==> config.mk <==
export PLATFORM = asap7
export DESIGN_NAME = even_down_count_ctrl
export DESIGN_NICKNAME = d
export VERILOG_FILES = /design/src/rtl/downcounter_pkg.sv /design/src/rtl/even_down_core.sv /design/src/rtl/even_down_count_ctrl.sv
export SDC_FILE = /design/constraint.sdc
export NUM_CORES = 1
export LEC_CHECK = 0
export BUFFER_PORTS_ARGS = -buffer_cell BUFx3_ASAP7_75t_R
export CAP_MARGIN = 20
export CORE_MARGIN = 2.5
export CORE_UTILIZATION = 55
export CORNER = BC
export DETAILED_ROUTE_END_ITERATION = 10
export GPL_TIMING_DRIVEN = 0
export PLACE_DENSITY = 0.91
export SKIP_LAST_GASP = 1
export SLEW_MARGIN = 5
export SYNTH_ARGS = -nofsm -noshare
export SYNTH_HDL_FRONTEND = slang
export SYNTH_SLANG_ARGS = --single-unit
==> constraint.sdc <==
# times in ps, capacitances in fF
create_clock -name clk -period 299 [get_ports clk]
set_clock_uncertainty 20 [all_clocks]
set_input_delay 44.85 -clock clk [delete_from_list [all_inputs] [get_ports clk]]
set_output_delay 44.85 -clock clk [all_outputs]
set_load 0.5 [all_outputs]
==> src/rtl/downcounter_pkg.sv <==
// Shared types and constants for the even down-counter datapath.
// Imported by the counter core and its controller.
package downcounter_pkg;

    typedef enum logic [1:0] {
        IDLE,
        COUNT,
        DONE
    } ctrl_state_t;

    localparam int STEP          = 2;
    localparam int DEFAULT_WIDTH = 8;

endpackage

==> src/rtl/even_down_core.sv <==
// Even down-counter register: loads an even value, steps down by STEP.
// The controller guarantees dec is never asserted at zero.
module even_down_core
    import downcounter_pkg::*;
#(
    parameter int WIDTH = DEFAULT_WIDTH
) (
    input  logic             clk,
    input  logic             rst,
    input  logic             load,
    input  logic [WIDTH-1:0] load_val,
    input  logic             dec,
    output logic [WIDTH-1:0] count
);

    logic [WIDTH-1:0] count_d;
    logic [WIDTH-1:0] count_q;

    always_comb begin
        count_d = count_q;
        if (load) begin
            // LSB is forced low so the value stays even.
            count_d = {load_val[WIDTH-1:1], 1'b0};
        end else if (dec) begin
            count_d = count_q - WIDTH'(STEP);
        end
    end

    always_ff @(posedge clk or negedge rst) begin
        if (!rst) begin
            count_q <= '0;
        end else begin
            count_q <= count_d;
        end
    end

    assign count = count_q;

endmodule

==> src/rtl/even_down_count_ctrl.sv <==
// Two-requester round-robin controller for the even down-counter core.
// Grants in IDLE, counts to zero, then pulses done to the job's owner.
module even_down_count_ctrl
    import downcounter_pkg::*;
#(
    parameter int WIDTH = DEFAULT_WIDTH
) (
    input  logic                  clk,
    input  logic                  rst,
    input  logic [1:0]            req_valid,
    input  logic [1:0][WIDTH-1:0] req_start,
    output logic [1:0]            req_ready,
    input  logic                  hold,
    input  logic                  abort,
    output logic [WIDTH-1:0]      count,
    output logic                  busy,
    output logic                  owner,
    output logic [1:0]            done
);

    ctrl_state_t      state_d;
    ctrl_state_t      state_q;
    logic             ptr_d;
    logic             ptr_q;
    logic             owner_d;
    logic             owner_q;
    logic             busy_d;
    logic             busy_q;
    logic [1:0]       done_d;
    logic [1:0]       done_q;

    logic             gnt_vld;
    logic             gnt;
    logic             load;
    logic [WIDTH-1:0] load_val;
    logic             dec;
    logic [WIDTH-1:0] cnt;
    logic             cnt_zero;

    assign cnt_zero = (cnt == '0);

    // Round-robin grant, only offered while idle.
    always_comb begin
        gnt_vld = 1'b0;
        gnt     = ptr_q;
        if (state_q == IDLE) begin
            if (req_valid[ptr_q]) begin
                gnt_vld = 1'b1;
                gnt     = ptr_q;
            end else if (req_valid[~ptr_q]) begin
                gnt_vld = 1'b1;
                gnt     = ~ptr_q;
            end
        end
    end

    assign req_ready = gnt_vld ? (2'b01 << gnt) : 2'b00;

    always_comb begin
        state_d  = state_q;
        ptr_d    = ptr_q;
        owner_d  = owner_q;
        load     = 1'b0;
        load_val = '0;
        dec      = 1'b0;
        case (state_q)
            IDLE: begin
                if (gnt_vld) begin
                    load     = 1'b1;
                    load_val = req_start[gnt];
                    owner_d  = gnt;
                    state_d  = COUNT;
                end
            end
            COUNT: begin
                if (abort) begin
                    load     = 1'b1;
                    load_val = '0;
                    ptr_d    = ~owner_q;
                    state_d  = IDLE;
                end else if (cnt_zero) begin
                    state_d = DONE;
                end else if (!hold) begin
                    dec = 1'b1;
                end
            end
            DONE: begin
                ptr_d   = ~owner_q;
                state_d = IDLE;
            end
            default: begin
                state_d = IDLE;
            end
        endcase
    end

    // Status outputs are registered from the next-state decode.
    always_comb begin
        busy_d = (state_d != IDLE);
        done_d = 2'b00;
        if (state_d == DONE) begin
            done_d[owner_d] = 1'b1;
        end
    end

    always_ff @(posedge clk or negedge rst) begin
        if (!rst) begin
            state_q <= IDLE;
            ptr_q   <= 1'b0;
            owner_q <= 1'b0;
            busy_q  <= 1'b0;
            done_q  <= 2'b00;
        end else begin
            state_q <= state_d;
            ptr_q   <= ptr_d;
            owner_q <= owner_d;
            busy_q  <= busy_d;
            done_q  <= done_d;
        end
    end

    even_down_core #(
        .WIDTH(WIDTH)
    ) u_core (
        .clk     (clk),
        .rst     (rst),
        .load    (load),
        .load_val(load_val),
        .dec     (dec),
        .count   (cnt)
    );

    assign count = cnt;
    assign busy  = busy_q;
    assign owner = owner_q;
    assign done  = done_q;

endmodule

==> results of run 1 <==
-- cell usage in the layout, fill, tap and decap left out, types with 2 or more instances in the layout --
cell type,instances
BUFx3,34
INVx1,21
AO21x1,15
DFFASRHQNx1,14
TIEHIx1,14
AND3x1,11
BUFx2,7
AND2x2,4
NAND2x1,4
NOR2x1,4
OAI21x1,4
BUFx6f,2
OA21x2,2
AND3x4,2
AOI21x1,2
AOI211x1,2
OA211x2,2
XNOR2x2,2
OR4x1,2
-- flip-flops by register name, summed over array words and instances, names as in the netlist --
signal / count
done: 2
u_core.count: 7
busy: 1
owner: 1
state_q: 2
ptr_q: 1
-- per-layer routing --
metal,vias up,share of wire [%]
M3,70,43
M4,16,18
M1,460,-
M7,-,0
M5,0,7.5
M2,599,31
M6,0,0
-- how the worst max path moves through the flow --
stage	end	slack [ps]	cells after the start
after CTS	req_ready[1]	31	7
after floorplan	req_ready[1]	90	6
after global placement	req_ready[1]	72	7
final	req_ready[1]	31	7
after detailed placement	req_ready[1]	69	7
after global routing	req_ready[1]	23	7
-- final cells by class --
cell class	instances	share of cell area [%]
Multi-Input combinational cell	68	38.8
Sequential cell	14	27.3
Timing Repair Buffer	33	14.8
Tap cell	36	5.41
Inverter	21	4.73
Buffer	7	3.53
Tie cell	15	3.38
Clock buffer	4	2.03
-- kinds of logic after synthesis --
| family | Yosys count | synth area share, % |
|---|---|---|
| flops | 14 | 36.5 |
| buf+inv | 28 | 11.0 |
| compound gates | 32 | 24.9 |
| other cells | 2 | 0.602 |
| xor+xnor | 2 | 2.21 |
| simple gates | 34 | 24.7 |
-- critical path, delay by kind of cell, from the launching register on --
| family | cells | cell delay, ps |
|---|---|---|
| AO/OA/AOI/OAI | 1 | 15 |
| buffers and inverters | 3 | 51 |
| flip-flops | 1 | 41 |
| AND/OR/NAND/NOR | 3 | 62 |
-- report_power, final --
part | internal (uW) | switching, uW
clock network | 28.5 | 23.9
logic | 174 | 148
registers | 102 | 22.7
-- through the flow --
step	total power (uW)	hold slack [ps]	area, um2
floorplan	377	7.95	15.1
global placement	444	20.8	18.9
detailed placement	450	21.6	18.9
CTS	502	0.761	19.4
global route	519	0.563	19.4
finish	499	0.414	19.4
-- timing repair --
action,in CTS,in global routing
resized for setup,0,0
endpoints found under the hold margin,14,0
hold buffers,1,0
==> impl_summary.md, run 1 <==
STA
In the post-route analysis, the smallest setup slack over all paths is 30.9 ps. The worst path in the final design needs a cycle of 268 ps, including I/O delays and setup. Setup violations remaining at the end of the flow were counted as 0. The final period utilization is 89.7%. Setup repair after global routing left no endpoint under its margin. At the pin with the least slew margin, the transition time is 49.3 ps.

The number of failing hold endpoints at the final stage was 0. The achievable clock frequency is 3730 MHz. The total count of max-transition violations in the final report is 0.

The headroom to the max-slew limit is 84.6%. Setup total negative slack on the finished layout was measured at 0 ps.

Critical path
Traced cell by cell, the critical path runs through BUFx3 -> AND2x2 -> AO21x1 -> BUFx3 -> NAND2x1 -> AND2x2 -> BUFx3. In this design, the stage delay of the slowest critical-path cell is 41 ps. The critical path class is reg -> out. The worst setup path is launched from a flip-flop. The worst register-to-register path ends at u_core.count[2]$_DFFE_PN0P_. The startpoint identified for the worst register-to-register timing path is state_q[1]$_DFF_PN0_. In this run the worst setup path begins at state_q[0]$_DFF_PN0_.

The worst setup path is captured at an output pin. For this design, the slowest cell found on the critical path is DFFASRHQNx1. At the worst endpoint, the arrival time is 203 ps. The critical-path maximum fanout is 10. The number of cell instances on the worst register-to-register path is 5. The most numerous cell type found on the critical path is BUFx3. The register-to-register setup slack is 80 ps. The data required time of the critical path is 234 ps.

Global routing
Global routing used 3.33% of the available M4 tracks. The number of global-route vias before repair is 1136. The maximum number of pins on one net before global-route repair is 15. The global-route wire length before repair is 523 um.

The overall track demand over capacity in global routing is 4.05%. After global routing the overflow that remains totals 0. In the global route stage, M3 resource usage came out at 7.33%.

The most congested layer reported by global routing is M3. The M2 usage is 6.92%.

Synthesis
The synthesized area divided by synthesized cell count is 0.130 um2. The warning count from the yosys run is 1. Of all cell types, the one taking the most synthesized area is DFFASRHQNx1. In this run, synthesis produced a sequential element count of 14. Sequential elements use 36.5% of the synthesized area. Synthesis instantiated 32 different standard cells from the library. The async set or reset register ratio after synthesis is 100%.

Sorting the synthesized cells by how often they occur yields INVx1 (21), AO21x1 (15), DFFASRHQNx1 (14). The post-synthesis cell area is 14.5 um2. Ranked by total cell area, the synthesized netlist is headed by DFFASRHQNx1 (37%), AO21x1 (9.0%), AND3x1 (6.6%). The number of instances in the synthesized netlist is 112. The synthesized design devotes to its leading area cell type 36.5% of total area. The primary flip-flop cell chosen by synthesis mapping is DFFASRHQNx1. By instance count, the leading cell after synthesis is INVx1.

Detailed routing
For this block, wires on M2 add up to 105 um. In the detailed route, the total length drawn on M4 is 60 um. The via count of the routed design is 1145.

The routed wire length is 334 um. The post-detailed-route via-to-cell ratio is 5.78. The violation count after the first detailed-routing iteration is 11. Dividing the detail-routed wire length by the instance count gives 1.69 um. For this run, design rule violations remaining after detail routing come to 0. The first-pass iteration count of the detailed router is 4. In this run the remaining antenna-violating nets after routing total 0. The M3 layer wire length in the routed design is 142 um.

CTS
The depth of the CTS H-tree is 1. CTS saw 14 sinks. The largest buffer count on any clock path is 2. At the later pin of the worst-skew pair, clock insertion delay measures 32 ps. The clock slew seen by the registers of the worst setup and hold paths is 19 ps. The number of post-CTS setup repair buffers is 0.

TritonCTS built the clock tree. The tree is rooted in a BUFx2. The number of clock buffers inserted by TritonCTS is 3.

Cells and area
At the end of the flow, the number of nets in the layout was 185. The number of antenna repair diodes is 0. The multi-input combinational cells in the finished layout cover a total of 7.52 um2. Of the cells placed in the final design, the portion with a size suffix greater than 1 is 38.9%. The filler cells instantiated in the layout total 143. The post-route non-filler standard cell count is 198. Across the whole layout, storage elements account for 5.31 um2. The post-layout utilization of the core is 78.7%. Relative to the synthesized area, the layout overhead comes to 33.6%.

Run
Across the run, the number of max-cap violations was 0.

Placement
The final weighted congestion in routability-driven placement is 0.465. Timing analysis after detailed placement gives a worst setup slack of 69.3 ps. The number of buffer cells added on primary ports is 32. The number of placed instances, taps included is 193. The wire-length estimate of the detail-placed layout is 281 um.

Floorplan
The total die area is 103 um2. Measured along the x axis, the die boundary spans 10.1 um. After floorplanning, the core was divided into 18 placement rows. The core area is 24.7 um2. The height of the chip is 10.1 um.

The number of placed I/O pins is 36. Once the floorplan was initialized, standard cells occupied 58.9% of the core.

Run status
The run finished with clean final reports.

Power
The peak supply drop is 10.6 mV. For this design the ratio of total power to cell area is 25700 mW/mm2. The leakage power of the design is 0.0102 uW.

Min path
The class of the tightest hold or removal check is in -> async.
Note: power is estimated with default switching activity, not from simulation.
==> run 2, diff against run 1 <==
--- a/config.mk
+++ b/config.mk
@@ -13,6 +13,7 @@
 export DETAILED_ROUTE_END_ITERATION = 10
 export GPL_TIMING_DRIVEN = 0
 export PLACE_DENSITY = 0.91
+export RECOVER_POWER = 50
 export SKIP_LAST_GASP = 1
 export SLEW_MARGIN = 5
 export SYNTH_ARGS = -nofsm -noshare
==> impl_summary.md, run 2 (synthesis results as in run 1) <==
Min path
The class of the tightest hold or removal check is in -> async.

Power
The leakage power of the design is 0.00993 uW. The areal power density over the cells is 25600 mW/mm2. The total power of the final layout is 492 uW. Across the VDD grid, the largest voltage drop is 10.5 mV.

Floorplan
36 I/O pins were placed. The row count is 18. The core area is 24.7 um2. The floorplan step defined a die boundary enclosing 103 um2. The die outline width is 10.1 um. The height of the chip is 10.1 um. Once the floorplan was initialized, standard cells occupied 58.9% of the core.

Cells and area
The most frequent standard cell in the layout excluding fill and tap cells is BUFx3. The signed area change from the synthesized netlist to the final layout is 32.6%. The post-route netlist has 38.9% of its cells at a drive strength greater than 1.

The filler cells instantiated in the layout total 143. In the layout the commonest cells are BUFx3 (29), INVx1 (21), AO21x1 (15). The post-route non-filler standard cell count is 198.

The register with the most flip-flops in the layout has 7 of them. The repair_antennas step left the layout with diodes totalling 0. The net count reported at finish is 185. The post-layout utilization of the core is 78.1%.

Detailed routing
The routed wire length is 332 um. The via count of the routed design is 1147. The detail route stage leaves a number of antenna-violating nets equal to 0.

The wire length per cell is 1.68 um. After detailed routing, the number of vias per cell comes to 5.79. The violation count after the first detailed-routing iteration is 18. The first-pass iteration count of the detailed router is 4. In the routed design, unresolved DRC markers number 0.

Critical path
Of all nets on the critical path, the largest fanout is 10. For the worst setup path, the data arrival time is 208 ps. Counting cells, the worst reg-to-reg path comes to 5. The endpoint kind of the worst setup timing path is an output pin. The worst setup path endpoint is req_ready[1]. The critical path is of the reg -> out type. The register-to-register setup slack is 80 ps. The worst register-to-register path begins at state_q[1]$_DFF_PN0_.

The worst setup path is launched from a flip-flop. The critical path starts at state_q[0]$_DFF_PN0_. STA puts the critical path data required time at 234 ps. The endpoint identified for the worst register-to-register timing path is u_core.count[2]$_DFFE_PN0P_.

STA
For the pin with the worst max-slew slack, the measured transition is 48.7 ps. For this run, the top clock speed supported by timing is 3670 MHz. The clock period could shrink to 272 ps. The total negative slack for setup checks is 0 ps. The number of failing hold endpoints at the final stage is 0. Setup violations remaining at the end of the flow were counted as 0. Headroom to the max-slew limit came out at 84.8%. The total count of max-transition violations in the final report came to 0.

Setup repair after global routing left no endpoint under its margin. In the finished design, the share of the clock period the worst path needs comes to 91.1%.

Global routing
The number of global-route vias before repair is 1136. The first global-routing pass estimated 523 um of wire. The total overflow left after global routing is 0.

Global routing consumed, over all layers together, 4.05% of the routing resources. Entering global routing, the biggest net connects 15 pins.

Placement
The estimated wirelength of the detail-placed design is 281 um. The final weighted congestion in routability-driven placement is 0.465. The number of buffer cells added on primary ports is 32. Counting tap cells, the placed design contains a total of 193 instances.

CTS
The TritonCTS clock tree is built. The clock sink count is 14. CTS built an H-tree with a depth of 1.

The insertion delay to the later sink of the worst-skew pair is 32 ps. Once the clock tree was built, the setup fixing pass inserted 0 buffers. The longest clock path from root to sink contains 2 buffers.

The root buffer cell chosen for the clock tree is BUFx2. TritonCTS created 3 clock buffers. The clock slew seen by the registers of the worst setup and hold paths is 19 ps.

Run
The max-cap violation count is 0.

Run status
The run finished with clean final reports.
==> run 2: changes by cell type in the layout (fill, tap and decap cells not counted) <==
cell | previous run | this run
BUFx2 | 7 | 13
BUFx3 | 34 | 29
BUFx6f | 2 | 1
==> run 2: worst max-delay path, stage by stage, from the launching register on <==
cell and delay (ps):
DFFASRHQNx1 40, BUFx2 24, AND2x2 20, AO21x1 15, BUFx3 19, NAND2x1 23
AND2x2 21, BUFx3 12
==> run 2: worst min-delay path by stage <==
stage | startpoint | endpoint | slack (ps) | depth (start not counted)
detailed placement | ptr_q$_DFFE_PN0P_ | ptr_q$_DFFE_PN0P_ | 22 | 1
CTS | rst | u_core.count[1]$_DFFE_PN0P_ | 0.8 | 2
global placement | ptr_q$_DFFE_PN0P_ | ptr_q$_DFFE_PN0P_ | 21 | 1
global route | rst | state_q[1]$_DFF_PN0_ | 6 | 2
floorplan | rst | busy$_DFF_PN0_ | 8 | 0
finish | rst | u_core.count[4]$_DFFE_PN0P_ | 6 | 2
==> run 2: layout make-up <==
type / instances / area [um2] / area share [%]
Multi-Input combinational cell: 68 / 7.52 / 39.1
Sequential cell: 14 / 5.31 / 27.6
Timing Repair Buffer: 33 / 2.81 / 14.6
Tap cell: 36 / 1.05 / 5.45
Clock buffer: 4 / 0.394 / 2.04
Tie cell: 15 / 0.656 / 3.41
Inverter: 21 / 0.919 / 4.77
Buffer: 7 / 0.598 / 3.10
==> run 2: where the power goes <==
| part | switching, uW | total, uW | leakage (uW) | internal, uW |
|---|---|---|---|---|
| logic | 148 | 316 | 0.00810 | 168 |
| clock network | 23.9 | 52.5 | 0.000283 | 28.5 |
| registers | 21.8 | 124 | 0.00155 | 102 |
==> run 2: what timing repair did <==
item / in CTS / in global routing
resized for setup: 0 / 0
hold endpoints to repair: 14 / 0
hold buffers: 1 / 0
==> run 2: routing by layer <==
metal | wire (um) | vias to the layer above | share of wire [%] | GRT usage (%)
M7 | 0 | - | 0 | 0
M6 | 0 | 0 | 0 | 0
M5 | 25 | 0 | 7.5 | 2.55
M4 | 57 | 16 | 17 | 3.33
M3 | 140 | 72 | 42 | 7.33
M2 | 108 | 599 | 33 | 6.92
M1 | - | 460 | - | -
==> run 2: through the flow <==
stage          cell area [um2]  worst slack (ps)  hold slack, ps
6_report                  19.3              26.5            6.44
5_1_grt                   19.3              18.5            5.88
4_1_cts                   19.4              30.9           0.761
3_5_place_dp              18.9              69.3            21.6
3_3_place_gp              18.9              71.6            20.8
2_1_floorplan             15.1              90.1            7.95
==> run 3, diff against run 2 <==
--- a/config.mk
+++ b/config.mk
@@ -12,7 +12,8 @@
 export CORNER = BC
 export DETAILED_ROUTE_END_ITERATION = 10
 export GPL_TIMING_DRIVEN = 0
-export PLACE_DENSITY = 0.91
+export MAX_ROUTING_LAYER = M5
+export PLACE_DENSITY_LB_ADDON = 0.2
 export RECOVER_POWER = 50
 export SKIP_LAST_GASP = 1
 export SLEW_MARGIN = 5
==> impl_summary.md, run 3 (synthesis results as in run 1) <==
Cells and area
The finished cells cover 19.3 um2. The register with the most flip-flops in the layout has 7 of them. The top cell types in the final layout, fill and taps aside, are BUFx3 (28), INVx1 (21), AO21x1 (15).

The number of antenna repair diodes is 0. The net count of the finished layout is 185. The signed area change from the synthesized netlist to the final layout is 33.0%. The most frequent standard cell in the layout excluding fill and tap cells is BUFx3. The fraction of final layout cells sized beyond drive strength 1 is 38.9%.

Floorplan
The height of the chip is 10.1 um. The core area is 24.7 um2. 36 I/O pins were placed. The initial utilization of the core area, before any placement, comes to 58.9%.

After floorplanning, the core was divided into 18 placement rows. In this run the horizontal extent of the chip is 10.1 um. The floorplan step defined a die boundary enclosing 103 um2.

CTS
Buffers inserted during clock tree synthesis total 3. No sink is reached through more buffers than the 2 on the longest clock path. The tree built by TritonCTS fans out to 14 sinks. The depth of the CTS H-tree is 1.

The TritonCTS clock tree is built. The clock tree root driver cell is BUFx2. The insertion delay to the later sink of the worst-skew pair is 32 ps. The number of post-CTS setup repair buffers is 0.

The clock slew seen by the registers of the worst setup and hold paths is 20 ps.

Detailed routing
The wire length on M2 is 100 um. The first detailed-routing pass took 4 iterations. In the routed design, unresolved DRC markers number 0.

The routed wire length on M4 is 71 um. The post-detailed-route via-to-cell ratio is 5.63. Wire segments on M3 add up to 141 um in the final route. The wire length per cell is 1.65 um.

The first routing iteration left 35 violations. The via count of the routed design is 1114. Once detail routing completed, the nets flagged for antenna violations numbered 0. Summed over all layers, the routed wires come to 327 um.

STA
Setup violations remaining at the end of the flow were counted as 0. Setup repair after global routing left no endpoint under its margin. The smallest clock period supported by the final layout is computed as 273 ps.

The total negative slack for setup checks is 0 ps. The achievable clock frequency is 3670 MHz. The worst pin sits at a relative slew slack of 84.9%.

The number of failing hold endpoints at the final stage is 0. The final critical path takes up 91.2% of the cycle. The total count of max-transition violations in the final report came to 0. For the pin with the worst max-slew slack, the measured transition is 48.5 ps.

Placement
The final weighted congestion in routability-driven placement is 0.496. In this run the cell area measured after placement is 18.9 um2. Detailed placement ended at an HPWL of 275 um. Input and output buffers added on the ports amount to 32.

Global routing
The total grt overflow is 0. The maximum number of pins on one net before global-route repair is 15. The global-route wire length before repair is 510 um. The overall track demand over capacity in global routing is 5.25%. The number of global-route vias before repair came to 1036.

Power
The analysis attributes to cell leakage a power of 0.0100 uW. Across the VDD grid, the largest voltage drop is 11.6 mV. Power spread over the standard cell area amounts to 25600 mW/mm2.

Critical path
STA puts the critical path data arrival time at 208 ps. The data required time of the critical path is 234 ps. The endpoint kind of the worst setup timing path is an output pin.

The critical path is of the reg -> out type. The kind of start point of the critical path is a flip-flop. The register-to-register setup slack is 82 ps. Along the worst path, the maximum fanout reaches 10.

Run
Across the run, the number of max-cap violations was 0.

Run status
The flow ran to the end, and the final reports show no timing, DRC or antenna violations.

Min path
In this run the worst hold path is classified as in -> async.
run 3: cell count changes in the layout (fill, tap and decap cells not counted):
cell / delta
BUFx3: -1
BUFx6f: +1
run 3: per-layer routing:
layer  GRT usage [%]  share of wire, %
M2              7.21                31
M3              6.61                43
M4              4.41                22
M5              1.99               4.3
M6                 -                 0
M7                 -                 0
run 3: critical path, stage by stage (launching register included):
cell and delay [ps]:
DFFASRHQNx1 40, BUFx2 23, AND2x2 20, AO21x1 15
BUFx3 20, NAND2x1 23, AND2x2 21, BUFx3 12
run 3: metrics by stage:
step | hold WS, ps | power [uW] | utilization (%) | std cells | setup slack (ps)
after floorplan | 7.95 | 377 | - | 125 | 90.1
after global routing | 6.22 | 515 | 78.3 | 198 | 20.8
after detailed placement | 21.5 | 449 | 76.8 | 193 | 69.7
final | 6.83 | 495 | 78.3 | 198 | 26.4
after CTS | 1.08 | 502 | 78.7 | 198 | 31.9
after global placement | 20.8 | 444 | 76.8 | 193 | 71.8
run 3: cell type report:
class                      count  area [um2]
buffer                         7       0.671
clock buffer                   4       0.394
fill                         147        5.35
inverter                      21       0.919
multi-input combinational     68        7.52
sequential                    14        5.31
tap                           36        1.05
tie                           15       0.656
timing repair buffer          33        2.80
run 3: path summary, 6_finish.rpt:
path	start	end	depth (start not counted)
setup / recovery	state_q[0]$_DFF_PN0_	req_ready[1]	7
max in group asynchronous	rst	done[1]$_DFF_PN0_	2
hold reg to reg	ptr_q$_DFFE_PN0P_	ptr_q$_DFFE_PN0P_	1
hold / removal	rst	u_core.count[1]$_DFFE_PN0P_	2
min in group clk	req_start[12]	u_core.count[4]$_DFFE_PN0P_	3
setup reg to reg	state_q[1]$_DFF_PN0_	u_core.count[2]$_DFFE_PN0P_	5
run 3: report_power, final:
part | internal [uW] | switching, uW | leakage (uW) | total [uW]
clock network | 28.5 | 24.0 | 0.000283 | 52.5
logic | 171 | 147 | 0.00818 | 318
registers | 102 | 22.6 | 0.00155 | 124
run 3: timing repair:
item                                   in CTS  in global routing
hold buffers                                1                  0
endpoints found under the hold margin      14                  0
gates resized for setup                     0                  0
